## config.mk

```make
export PLATFORM = ihp-sg13g2
export DESIGN_NAME = tropical_alu_pipe_flat
export DESIGN_NICKNAME = d
export VERILOG_FILES = /design/src/rtl/tropical_alu_pipe_if.sv /design/src/rtl/tropical_alu_pipe.sv /design/src/flat_wrapper.sv
export SDC_FILE = /design/constraint.sdc
export NUM_CORES = 1
export LEC_CHECK = 0
export ABC_CLOCK_PERIOD_IN_PS = 2500
export BUFFER_PORTS_ARGS = -buffer_cell sg13g2_buf_2
export CAP_MARGIN = 30
export CORE_ASPECT_RATIO = 0.6
export CORE_MARGIN = 35
export CORE_UTILIZATION = 63
export CTS_BUF_LIST = sg13g2_buf_8
export CTS_CLUSTER_DIAMETER = 80
export DETAILED_ROUTE_END_ITERATION = 10
export GPL_ROUTABILITY_DRIVEN = 0
export HOLD_SLACK_MARGIN = 0.05
export PLACE_DENSITY_LB_ADDON = 0.2
export SETUP_SLACK_MARGIN = 0.02
export SLEW_MARGIN = 20
export SYNTH_ARGS = -nofsm -noshare
export SYNTH_HDL_FRONTEND = slang
export SYNTH_SLANG_ARGS = --single-unit
export TNS_END_PERCENT = 20
```

## constraint.sdc

```tcl
create_clock -name clk -period 2.5 [get_ports clk]
set_input_delay 0.25 -clock clk [delete_from_list [all_inputs] [get_ports clk]]
set_output_delay 0.25 -clock clk [all_outputs]
set_load 0.01 [all_outputs]
```

## src/rtl/tropical_alu_pipe_if.sv

```systemverilog
// Handshake and data bundle between the register-file read stage, the
// tropical ALU pipeline and write-back.
interface tropical_alu_pipe_if #(
  parameter int WIDTH = 32,
  parameter int CNT_W = 8
);
  logic             in_valid;
  logic             in_ready;
  logic [2:0]       op;
  logic [WIDTH-1:0] a;
  logic [WIDTH-1:0] b;
  logic             out_valid;
  logic             out_ready;
  logic [WIDTH-1:0] result;
  logic             ovf;
  logic             err;
  logic [CNT_W-1:0] mac_cnt;

  modport master (
    output in_valid, op, a, b, out_ready,
    input  in_ready, out_valid, result, ovf, err, mac_cnt
  );

  modport slave (
    input  in_valid, op, a, b, out_ready,
    output in_ready, out_valid, result, ovf, err, mac_cnt
  );
endinterface

```

## src/rtl/tropical_alu_pipe.sv

```systemverilog
// Two-stage min-plus ALU with a tropical multiply-accumulate register,
// selectable overflow policy and valid/ready backpressure.
module tropical_alu_pipe #(
  parameter int WIDTH = 32,
  parameter int SAT   = 1,
  parameter int CNT_W = 8
) (
  input logic          clk,
  input logic          rst_n,
  tropical_alu_pipe_if.slave bus
);

  typedef enum logic [2:0] {
    OP_AND    = 3'd0,
    OP_OR     = 3'd1,
    OP_TADD   = 3'd2,
    OP_ILL3   = 3'd3,
    OP_TMUL   = 3'd4,
    OP_TMAC   = 3'd5,
    OP_ACC_RD = 3'd6,
    OP_ILL7   = 3'd7
  } op_e;

  localparam logic [WIDTH-1:0] INF = '1;

  // Tropical addition: min of finite values, infinity is the identity.
  function automatic logic [WIDTH-1:0] tadd(input logic [WIDTH-1:0] x,
                                            input logic [WIDTH-1:0] y);
    logic [WIDTH-1:0] r;
    if (x[WIDTH-1] && y[WIDTH-1])      r = INF;
    else if (x[WIDTH-1])               r = y;
    else if (y[WIDTH-1])               r = x;
    else if (x[WIDTH-2:0] <= y[WIDTH-2:0]) r = x;
    else                               r = y;
    return r;
  endfunction

  logic             advance;

  logic             s1_valid;
  op_e              s1_op;
  logic [WIDTH-1:0] s1_res;
  logic             s1_ovf;
  logic             s1_err;

  logic             out_valid_q;
  logic [WIDTH-1:0] result_q;
  logic             ovf_q;
  logic             err_q;
  logic [WIDTH-1:0] acc;
  logic [CNT_W-1:0] mac_cnt_q;

  logic [WIDTH-1:0] sum;
  logic [WIDTH-1:0] prod;
  logic             prod_ovf;
  logic [WIDTH-1:0] s1_res_d;
  logic             s1_ovf_d;
  logic             s1_err_d;

  logic [WIDTH-1:0] res_d;
  logic [WIDTH-1:0] acc_d;
  logic [CNT_W-1:0] cnt_d;

  assign advance      = !out_valid_q || bus.out_ready;
  assign bus.in_ready = advance;

  // Finite parts are WIDTH-1 bits, so their sum carries into the flag bit.
  assign sum = {1'b0, bus.a[WIDTH-2:0]} + {1'b0, bus.b[WIDTH-2:0]};

  always_comb begin
    prod     = sum;
    prod_ovf = 1'b0;
    if (bus.a[WIDTH-1] || bus.b[WIDTH-1]) begin
      prod = INF;
    end else if (sum[WIDTH-1]) begin
      prod_ovf = 1'b1;
      prod     = (SAT != 0) ? INF : {1'b0, sum[WIDTH-2:0]};
    end
  end

  // Stage 1: everything that does not depend on the accumulator.
  always_comb begin
    s1_res_d = '0;
    s1_ovf_d = 1'b0;
    s1_err_d = 1'b0;
    case (op_e'(bus.op))
      OP_AND:  s1_res_d = bus.a & bus.b;
      OP_OR:   s1_res_d = bus.a | bus.b;
      OP_TADD: s1_res_d = tadd(bus.a, bus.b);
      OP_TMUL, OP_TMAC: begin
        s1_res_d = prod;
        s1_ovf_d = prod_ovf;
      end
      OP_ACC_RD: s1_res_d = '0;
      default:   s1_err_d = 1'b1;
    endcase
  end

  // Stage 2: accumulator read/update; TMAC carries the product in s1_res.
  always_comb begin
    acc_d = acc;
    cnt_d = mac_cnt_q;
    res_d = s1_res;
    case (s1_op)
      OP_TMAC: begin
        acc_d = tadd(acc, s1_res);
        res_d = acc_d;
        cnt_d = (mac_cnt_q == '1) ? mac_cnt_q : mac_cnt_q + CNT_W'(1);
      end
      OP_ACC_RD: begin
        res_d = acc;
        acc_d = INF;
        cnt_d = '0;
      end
      default: ;
    endcase
  end

  always_ff @(posedge clk or negedge rst_n) begin
    if (!rst_n) begin
      s1_valid    <= 1'b0;
      s1_op       <= OP_AND;
      s1_res      <= '0;
      s1_ovf      <= 1'b0;
      s1_err      <= 1'b0;
      out_valid_q <= 1'b0;
      result_q    <= '0;
      ovf_q       <= 1'b0;
      err_q       <= 1'b0;
      acc         <= INF;
      mac_cnt_q   <= '0;
    end else if (advance) begin
      s1_valid    <= bus.in_valid;
      out_valid_q <= s1_valid;
      if (bus.in_valid) begin
        s1_op  <= op_e'(bus.op);
        s1_res <= s1_res_d;
        s1_ovf <= s1_ovf_d;
        s1_err <= s1_err_d;
      end
      if (s1_valid) begin
        result_q  <= res_d;
        ovf_q     <= s1_ovf;
        err_q     <= s1_err;
        acc       <= acc_d;
        mac_cnt_q <= cnt_d;
      end
    end
  end

  assign bus.out_valid = out_valid_q;
  assign bus.result    = result_q;
  assign bus.ovf       = ovf_q;
  assign bus.err       = err_q;
  assign bus.mac_cnt   = mac_cnt_q;

endmodule

```

## src/flat_wrapper.sv

```systemverilog
// flat-port wrapper written by rule: the top's interface ports become plain ports
module tropical_alu_pipe_flat 
#(
  parameter int WIDTH = 32,
  parameter int SAT   = 1,
  parameter int CNT_W = 8
)
  (clk, rst_n, bus_in_valid, bus_op, bus_a, bus_b, bus_out_ready, bus_in_ready, bus_out_valid, bus_result, bus_ovf, bus_err, bus_mac_cnt);
  tropical_alu_pipe_if #(.WIDTH(WIDTH), .CNT_W(CNT_W)) bus_i ();
  input logic clk;
  input logic rst_n;
  input wire logic [$bits(bus_i.in_valid)-1:0] bus_in_valid;
  input wire logic [$bits(bus_i.op)-1:0] bus_op;
  input wire logic [$bits(bus_i.a)-1:0] bus_a;
  input wire logic [$bits(bus_i.b)-1:0] bus_b;
  input wire logic [$bits(bus_i.out_ready)-1:0] bus_out_ready;
  output wire logic [$bits(bus_i.in_ready)-1:0] bus_in_ready;
  output wire logic [$bits(bus_i.out_valid)-1:0] bus_out_valid;
  output wire logic [$bits(bus_i.result)-1:0] bus_result;
  output wire logic [$bits(bus_i.ovf)-1:0] bus_ovf;
  output wire logic [$bits(bus_i.err)-1:0] bus_err;
  output wire logic [$bits(bus_i.mac_cnt)-1:0] bus_mac_cnt;
  assign bus_i.in_valid = bus_in_valid;
  assign bus_i.op = bus_op;
  assign bus_i.a = bus_a;
  assign bus_i.b = bus_b;
  assign bus_i.out_ready = bus_out_ready;
  assign bus_in_ready = bus_i.in_ready;
  assign bus_out_valid = bus_i.out_valid;
  assign bus_result = bus_i.result;
  assign bus_ovf = bus_i.ovf;
  assign bus_err = bus_i.err;
  assign bus_mac_cnt = bus_i.mac_cnt;
  tropical_alu_pipe #(.WIDTH(WIDTH), .SAT(SAT), .CNT_W(CNT_W)) u_core (.clk(clk), .rst_n(rst_n), .bus(bus_i));
endmodule
```

; ---- Word-level counts from Yosys, hierarchy flattened
; Cells that the tools add are included.
[totals]
reg_bits = 113
latchBits = 0
mem_bits_rw = 0
romBits = 0
in_bits = 71
out_inout_bits = 44
word_cells = 58
n_memories = 0
[classes]
n_addsub = 2
mul = 0
div_mod_pow = 0
magnitude_cmp = 2
n_eq_ne = 9
shift = 0
muxes = 19
bitwise = 2
reduce_logical = 13
[op_table]
columns = op, count
row1 = two-way mux 32 bit, 8
row2 = case mux 32 bit (2 select lines), 2
row3 = case mux 32 bit (4 select lines), 1
row4 = less-or-equal comparator 31 bit, 2
row5 = two-way mux 31 bit, 2
row6 = adder 31 x 31 -> 32 bit, 1
row7 = bitwise AND 32 bit, 1
row8 = bitwise OR 32 bit, 1
row9 = case mux 8 bit (2 select lines), 1
row10 = == test 3 bit (second input constant), 5
row11 = adder 8 x 1 -> 8 bit (second input constant), 1
row12 = == test 8 bit (second input constant), 1
row13 = two-way mux 8 bit, 1
row14 = OR reduction 6 bit, 1
row15 = two-way mux 1 bit, 4
row16 = AND reduction 2 bit, 2
row17 = AND reduction 4 bit, 1
row18 = == test 3 x 1 -> 1 bit (second input constant), 1
row19 = == test 3 x 2 -> 1 bit (second input constant), 1
row20 = zero test 3 bit, 1
row21 = AND reduction 3 bit, 1
row22 = logical AND 1 bit, 2
row23 = logical OR 1 bit, 2
row24 = inequality test 2 bit (second input constant), 1
row25 = 3 further kinds, 3

; ---- Longest topological paths before layout
; Gate-level depths: netlist of the first run.
[depth]
ltp_word = 6
depth_mapped = 17
depth_no_buf = 11

; ---- Least setup slack after synthesis of the first run
; Ideal clock, no wire load.
[synth_timing]
path_kind = in2reg
from = in bus_a[0]
to = reg u_core.s1_res[21]
setup_time_ns = 0.130
t_arrival_ns = 1.785
t_required_ns = 2.370
setup_slack_ns = 0.584
path_stages = 16
path_buffers = 5
path_cell_list = buf_8 -> a21o_1 -> a221oi_1 -> or3_1 -> buf_8 -> a21o_2 -> buf_8 -> a21o_2 -> a21oi_2 -> o21ai_1 -> nand3_1 -> a21o_1 -> buf_8 -> buf_16 -> a221oi_1 -> a22oi_1
[synth_via]
elab_chain_len = 6
word_cells_on_any_way = 9
cone_classes = add/sub: 1 / order compare: 1 / mux: 7
[synth_lines]
columns = item, line_no
row1 = "start, declared", flat_wrapper.sv:14  ; input wire logic [$bits(bus_i.a)-1:0] bus_a;
row2 = less-or-equal comparator 31 bit, tropical_alu_pipe.sv:33  ; else if (x[WIDTH-2:0] <= y[WIDTH-2:0]) r = x;
row3 = two-way mux 31 bit, tropical_alu_pipe.sv:33
row4 = two-way mux 32 bit, tropical_alu_pipe.sv:32  ; else if (y[WIDTH-1]) r = x;
row5 = two-way mux 32 bit, tropical_alu_pipe.sv:31  ; else if (x[WIDTH-1]) r = y;
row6 = two-way mux 32 bit, tropical_alu_pipe.sv:30  ; if (x[WIDTH-1] && y[WIDTH-1]) r = INF;
row7 = case mux 32 bit (4 select lines) *, tropical_alu_pipe.sv:86  ; case (op_e'(bus.op))
row8 = "end signal, assigned", tropical_alu_pipe.sv:137  ; s1_res <= s1_res_d;
row9 = "end, declared", tropical_alu_pipe.sv:42  ; logic [WIDTH-1:0] s1_res;
; Mark *: on every way between the ends. The rest lies on a longest branch, timed or not.
; A chain may end at the register's enable or synchronous reset.

; ---- Worst setup path in the final report of the first run
[layout_timing]
from = reg u_core.acc[30]
to = reg u_core.result_q[1], in the netlist u_core.bus.result[1]
[layout_via]
elab_chain_len = 6
[layout_lines]
columns = item, line_no
row1 = "start, declared", tropical_alu_pipe.sv:50  ; logic [WIDTH-1:0] acc;
row2 = "start signal, assigned", tropical_alu_pipe.sv:130  ; acc <= INF;
row3 = "start signal, assigned", tropical_alu_pipe.sv:145  ; acc <= acc_d;
row4 = less-or-equal comparator 31 bit, tropical_alu_pipe.sv:33
row5 = two-way mux 31 bit, tropical_alu_pipe.sv:33
row6 = two-way mux 32 bit, tropical_alu_pipe.sv:32
row7 = two-way mux 32 bit, tropical_alu_pipe.sv:31
row8 = two-way mux 32 bit, tropical_alu_pipe.sv:30
row9 = case mux 32 bit (2 select lines), tropical_alu_pipe.sv:104  ; case (s1_op)
row10 = "end signal, assigned", tropical_alu_pipe.sv:142  ; result_q <= res_d;
row11 = "end, declared", tropical_alu_pipe.sv:47  ; logic [WIDTH-1:0] result_q;
; Every way passes these cells.

==> results of run 1 <==
-- layout make-up --
type	count	area (um^2)	share of cell area (%)
repair buffers	282	2308	10.90
clock inverters	15	81.65	0.3858
multi-input cells	1169	11610	54.87
inverters	121	658.6	3.112
flip-flops and latches	113	5536	26.16
clock buffers	41	967.1	4.569
-- power by group through the flow --
stage	Sequential, W	Combinational [W]	Clock [W]
3_3_place_gp	0.00345	0.00202	0
4_1_cts	0.00344	0.00210	0.00184
3_5_place_dp	0.00346	0.00208	0
2_1_floorplan	0.00337	0.00149	0
6_report	0.00345	0.00212	0.00184
5_1_grt	0.00351	0.00234	0.00194
-- layer usage --
metal   wire (um)  vias to the layer above
Metal5        115                        -
Metal4       2145                       10
Metal2      23160                     5523
Metal1          -                     5917
Metal3      23750                      460
-- what timing repair did --
action	in CTS	in global routing
endpoints found under the setup margin	0	12
setup buffers	0	0
gates resized for setup	0	1
-- worst max path at each step --
| stage | from | endpoint | slack, ns | cells past startpoint |
|---|---|---|---|---|
| after global routing | u_core.s1_res[20] | u_core.bus.result[4] | 0.04 | 11 |
| after floorplan | bus_a[0] | u_core.s1_res[21] | 0.58 | 16 |
| final | u_core.acc[30] | u_core.bus.result[1] | 0.19 | 11 |
| after detailed placement | bus_a[15] | u_core.s1_res[1] | 0.12 | 14 |
| after global placement | bus_b[3] | u_core.s1_res[17] | 0.22 | 15 |
| after CTS | u_core.acc[18] | u_core.bus.result[1] | 0.19 | 12 |
-- metrics by stage --
step / cells / total power [W] / worst slack, ns / hold WS [ns] / area (um^2)
floorplan: 1587 / 0.004857 / 0.5844 / 0.2625 / 19500
global placement: 1685 / 0.005471 / 0.2169 / 0.2750 / 20110
detailed placement: 1685 / 0.005542 / 0.1156 / 0.2885 / 20110
CTS: 1741 / 0.007388 / 0.1861 / 0.2295 / 21160
global route: 1741 / 0.007787 / 0.03679 / 0.2239 / 21170
finish: 1741 / 0.007410 / 0.1878 / 0.2421 / 21170
-- synthesized netlist by cell type --
cell type / number / share of area [%]
nand2_2: 1 / 0.056
nor3_1: 36 / 1.7
nor2b_2: 1 / 0.065
a21o_1: 33 / 2.1
xor2_1: 28 / 2.1
nand2b_1: 39 / 1.8
nor2_1: 127 / 4.7
or2_1: 24 / 1.1
nor2b_1: 19 / 0.88
a22oi_1: 82 / 4.6
a21o_2: 3 / 0.22
nor3_2: 2 / 0.17
buf_8: 9 / 1.1
and2_1: 27 / 1.3
xnor2_1: 29 / 2.2
o21ai_1: 193 / 9.0
dfrbpq_1: 113 / 28
a21oi_2: 2 / 0.15
buf_4: 14 / 1.0
nor4_1: 32 / 1.8
inv_1: 121 / 3.4
buf_1: 115 / 4.3
nand3b_1: 19 / 1.2
and3_1: 15 / 0.98
mux2_1: 27 / 2.5
buf_16: 1 / 0.23
nor2_2: 2 / 0.11
nand4_1: 33 / 1.8
a21oi_1: 138 / 6.4
or3_1: 4 / 0.26
nand2_1: 130 / 4.8
buf_2: 45 / 2.1
nand3_1: 61 / 2.8
and4_1: 9 / 0.67
or4_1: 1 / 0.074
a221oi_1: 52 / 3.9
-- flip-flops by register name, summed over array words and instances, names as in the netlist --
register              count
u_core.s1_op              3
u_core.s1_res            32
u_core.bus.result        32
u_core.s1_err             1
u_core.acc               32
u_core.bus.mac_cnt        8
u_core.s1_ovf             1
u_core.bus.out_valid      1
u_core.bus.ovf            1
u_core.s1_valid           1
u_core.bus.err            1
-- logic make-up after synthesis --
group	after synthesis	share of synthesized area, %
AO/OA/AOI/OAI	503	26.35
XOR/XNOR	57	4.243
buffers and inverters	305	12.11
flip-flops	113	28.39
multiplexers	27	2.512
AND/OR/NAND/NOR	582	26.39
==> impl_metrics.tcl, run 1 <==
set metrics [dict create \
    htreeDepth 5 \
    remaining_drc_errors 0 \
    grt_antenna_before_repair 0 \
    dieHeight_um 206.3 \
    layout_commonest_cell "o21ai_1" \
    synth_nets 1658 \
    drtPass1Iterations 5 \
    synth.avg_cell_area_um2 12.29 \
    die_area_um2 61300 \
    die_x_um 297.2 \
    power_frac_clock_pct 24.8 \
    rsz0062_at_grt "false" \
    p_seq_share_pct 46.6 \
    gr-total-overflow 0 \
    swShare_pct 29.28 \
    fin_skew_ns 0.005995 \
    nets 1799 \
    timing.fmax_mhz 432.5 \
    grt_max_degree 9 \
    ir_worst_vdd_v 0.007164 \
    worstSetupEndpointType "flip-flop" \
    slew_violations 0 \
    clk_pin_slew_ns 0.02 \
    port_buffers 114 \
    setup_violations 0 \
    maxCapViolCount 0 \
    tightest_slew_ns 0.4002 \
    cts_root_buffer "buf_8" \
    dp_hpwl_mm 40.03 \
    netlist_area_um2 19500 \
    cp-start-kind "flip-flop" \
    crit_top_cell "a21oi_1" \
    worst_r2r_path_depth 11 \
    ys_ff_latch 113 \
    powerDensity_nw_per_um2 350.1 \
    worstPathArrival_ns 2.45 \
    status "finished clean" \
    syn_inst 1587 \
    hold_viol 0 \
    drt_iter0_markers 1017 \
    crit_family "simple AND/OR/NAND/NOR gates" \
    metal3_usage_pct 18.07 \
    post-route-util_pct 70.46 \
    use_metal2_pct 23.15 \
    critPathMaxFanout 8 \
    comb_power_share_pct 28.6 \
    cts_tree "built" \
    r2r_end "u_core.bus.result[1]" \
    cp_slowest_cell "nor4_1" \
    grt_use_total_pct 10.20 \
    cts_buffers 41 \
    routed_via_density 6.841 \
    drive_above_1_share_pct 10.22 \
    num-fill-cells 1541 \
    antenna_left 0 \
    fanout_violations 0 \
    pin_count 115 \
    switchingPower_w 0.002169 \
    grt_pass1_wl_mm 77.03 \
    yosysSeqAreaShare_pct 28.39 \
    mostFrequentLayoutCells "o21ai_1 (193), buf_1 (157), a21oi_1 (138)" \
    grt_pass1_vias 11590 \
    rr_startpoint "u_core.acc[30]" \
    post_synth_num_cell_types 36 \
    clock-sinks 113 \
    busiest_layer "Metal2" \
    cts_max_path_buffers 3 \
    tap_cells 0 \
    r2r_slack_ns 0.19 \
    tns_ns 0 \
    min_path_type "input pin to async pin" \
    num_rows 35 \
    routed_wl_mm 49.17 \
    crit_type "flip-flop to flip-flop" \
    synthToLayoutAreaGrowth_pct 8.512 \
    cp.buffers_inverters 2 \
    clock_latency_ns 0.26 \
    antenna-diode-count 0 \
    start_util_pct 64.94 \
    cp_cell_sequence "xor2_1, nand4_1, nor4_1, and4_1, a21oi_1, a221oi_1, buf_1, buf_2, mux2_1, a21oi_1, nand2b_1" \
    vias 11910 \
    yosysWarnings 1 \
    postCtsHoldBufs 0 \
    fin_crit_ns 2.312 \
    routedWlPerCell_um 28.24 \
    fin_crit_sh_pct 92.49 \
    slew_headroom_pct 84.04 \
    cpPeakStageDelay_ns 0.29 \
    worst_ep_required_time_ns 2.64 \
    coreArea_um2 30040 \
    leakagePower_nw 666.8 \
    intPower_w 0.005240 \
    gr-usage-metal4_pct 0.09033 \
]
Note: power is estimated with default switching activity, not from simulation.
==> run 2, diff against run 1 <==
- BUFFER_PORTS_ARGS: -buffer_cell sg13g2_buf_2 -> -buffer_cell sg13g2_buf_1
==> run 2 against run 1 <==
Against the previous run:
- total power fell by 0.61%
- combinational power fell by 2%
- critical path depth rose by 1
- clock power barely moved
- core utilization fell by 0.68 points
- via count rose by 0.75%
- setup slack got worse by 0.028 ns
- register-to-register slack got worse by 0.03 ns
- worst hold slack improved by 0.026 ns
- first-iteration DRC count fell by 15%
==> impl_metrics.tcl, run 2 (synthesis gave the netlist of run 1 again) <==
set metrics [dict create \
    status "finished clean" \
    start_util_pct 64.94 \
    fin_area_um2 20960 \
    worst_r2r_path_depth 12 \
    cp-start-kind "flip-flop" \
    mostFrequentLayoutCells "buf_1 (274), o21ai_1 (193), a21oi_1 (138)" \
    clock-sinks 113 \
    tightest_slew_ns 0.3816 \
    drive_above_1_share_pct 3.672 \
    rsz0062_at_grt "false" \
    tap_cells 0 \
    slew_headroom_pct 84.78 \
    num-fill-cells 1576 \
    slew_violations 0 \
    post-route-util_pct 69.79 \
    setup_violations 0 \
    cts_max_path_buffers 3 \
    grt_pass1_wl_mm 77.43 \
    ctsResizeCount 0 \
    hold_viol 0 \
    worstSetupEndpointType "flip-flop" \
    setup_ws_ns 0.1597 \
    fanout_violations 0 \
    fin_skew_ns 0.007694 \
    drtPass1Iterations 4 \
    whs_ns 0.2680 \
    clock_latency_ns 0.26 \
    drt_iter0_markers 866 \
    grt_max_degree 9 \
    antenna_left 0 \
    die_x_um 297.2 \
    remaining_drc_errors 0 \
    routed_via_density 6.884 \
    num_rows 35 \
    timing.fmax_mhz 427.3 \
    maxCapViolCount 0 \
    ir_worst_vdd_v 0.007929 \
    routed_wl_mm 49.97 \
    place_ws_ns 0.07751 \
    clk_pin_slew_ns 0.02 \
    cts_setup_buffers 0 \
    seqCellArea_um2 5536 \
    nets 1801 \
    antenna-diode-count 0 \
    min_path_type "input pin to flip-flop" \
    grt_use_total_pct 10.33 \
    gr-total-overflow 0 \
    cts_buffers 41 \
    routedWlPerCell_um 28.67 \
    critPathMaxFanout 7 \
    port_buffers 114 \
    dieHeight_um 206.3 \
    die_area_um2 61300 \
    cts_root_buffer "buf_8" \
    multi_input_area_um2 11620 \
    vias 12000 \
    placed_area_um2 19890 \
    fin_crit_ns 2.340 \
    worstPathArrival_ns 2.46 \
    htreeDepth 5 \
    grt_pass1_vias 11690 \
    layout_commonest_cell "buf_1" \
    worstHoldPathCells 3 \
    grt_antenna_before_repair 0 \
    fin_crit_sh_pct 93.61 \
    synthToLayoutAreaGrowth_pct 7.470 \
    coreArea_um2 30040 \
    dp_hpwl_mm 40.36 \
    worst_ep_required_time_ns 2.62 \
    crit_type "flip-flop to flip-flop" \
    postCtsHoldBufs 0 \
    cts_tree "built" \
    powerDensity_nw_per_um2 351.3 \
    pin_count 115 \
    tns_ns 0 \
    leakagePower_nw 666.5 \
]
==> run 2: where the power goes <==
| group | total (W) | switching [W] | internal [W] |
|---|---|---|---|
| logic | 0.00207 | 0.00124 | 0.000825 |
| registers | 0.00344 | 0.000317 | 0.00313 |
| clock network | 0.00185 | 0.000635 | 0.00122 |
| total | 0.00736 | 0.00219 | 0.00517 |
==> run 2: final timing paths <==
path | from | to | slack [ns]
hold reg to reg | u_core.bus.result[31] | u_core.bus.result[31] | 0.29
setup reg to reg | u_core.acc[18] | u_core.acc[25] | 0.16
min in group asynchronous | rst_n | u_core.bus.result[17] | 0.33
max in group asynchronous | rst_n | u_core.s1_res[2] | 1.40
hold / removal | bus_out_ready | u_core.bus.out_valid | 0.27
setup / recovery | u_core.acc[18] | u_core.acc[25] | 0.16
==> run 2: worst max-delay path: stages (launching register included) <==
cell	delay, ns
dfrbpq_1	0.21
xnor2_1	0.13
nor3_2	0.17
inv_1	0.06
nor4_1	0.25
and4_1	0.24
a21oi_1	0.08
a221oi_1	0.21
buf_1	0.23
nand2_1	0.09
a21o_1	0.23
buf_1	0.18
o21ai_1	0.12
==> run 2: stage by stage <==
stage,total power (W),std cells
floorplan,0.004857,1587
global placement,0.005396,1687
detailed placement,0.005474,1687
CTS,0.007329,1743
global route,0.007729,1743
finish,0.007365,1743
==> run 2: per-layer routing <==
metal / up-vias / wire length [um] / track usage, %
Metal3: 512 / 24040 / 18.01
Metal2: 5541 / 23050 / 23.72
Metal5: - / 109 / 0
Metal4: 15 / 2770 / 0.1668
Metal1: 5931 / - / -
==> run 2: cell type report <==
cell class	instances	share of cell area (%)
Clock inverter	15	0.3895
Multi-Input combinational cell	1169	55.46
Sequential cell	113	26.41
Clock buffer	41	4.614
Inverter	121	3.142
Timing Repair Buffer	284	9.989
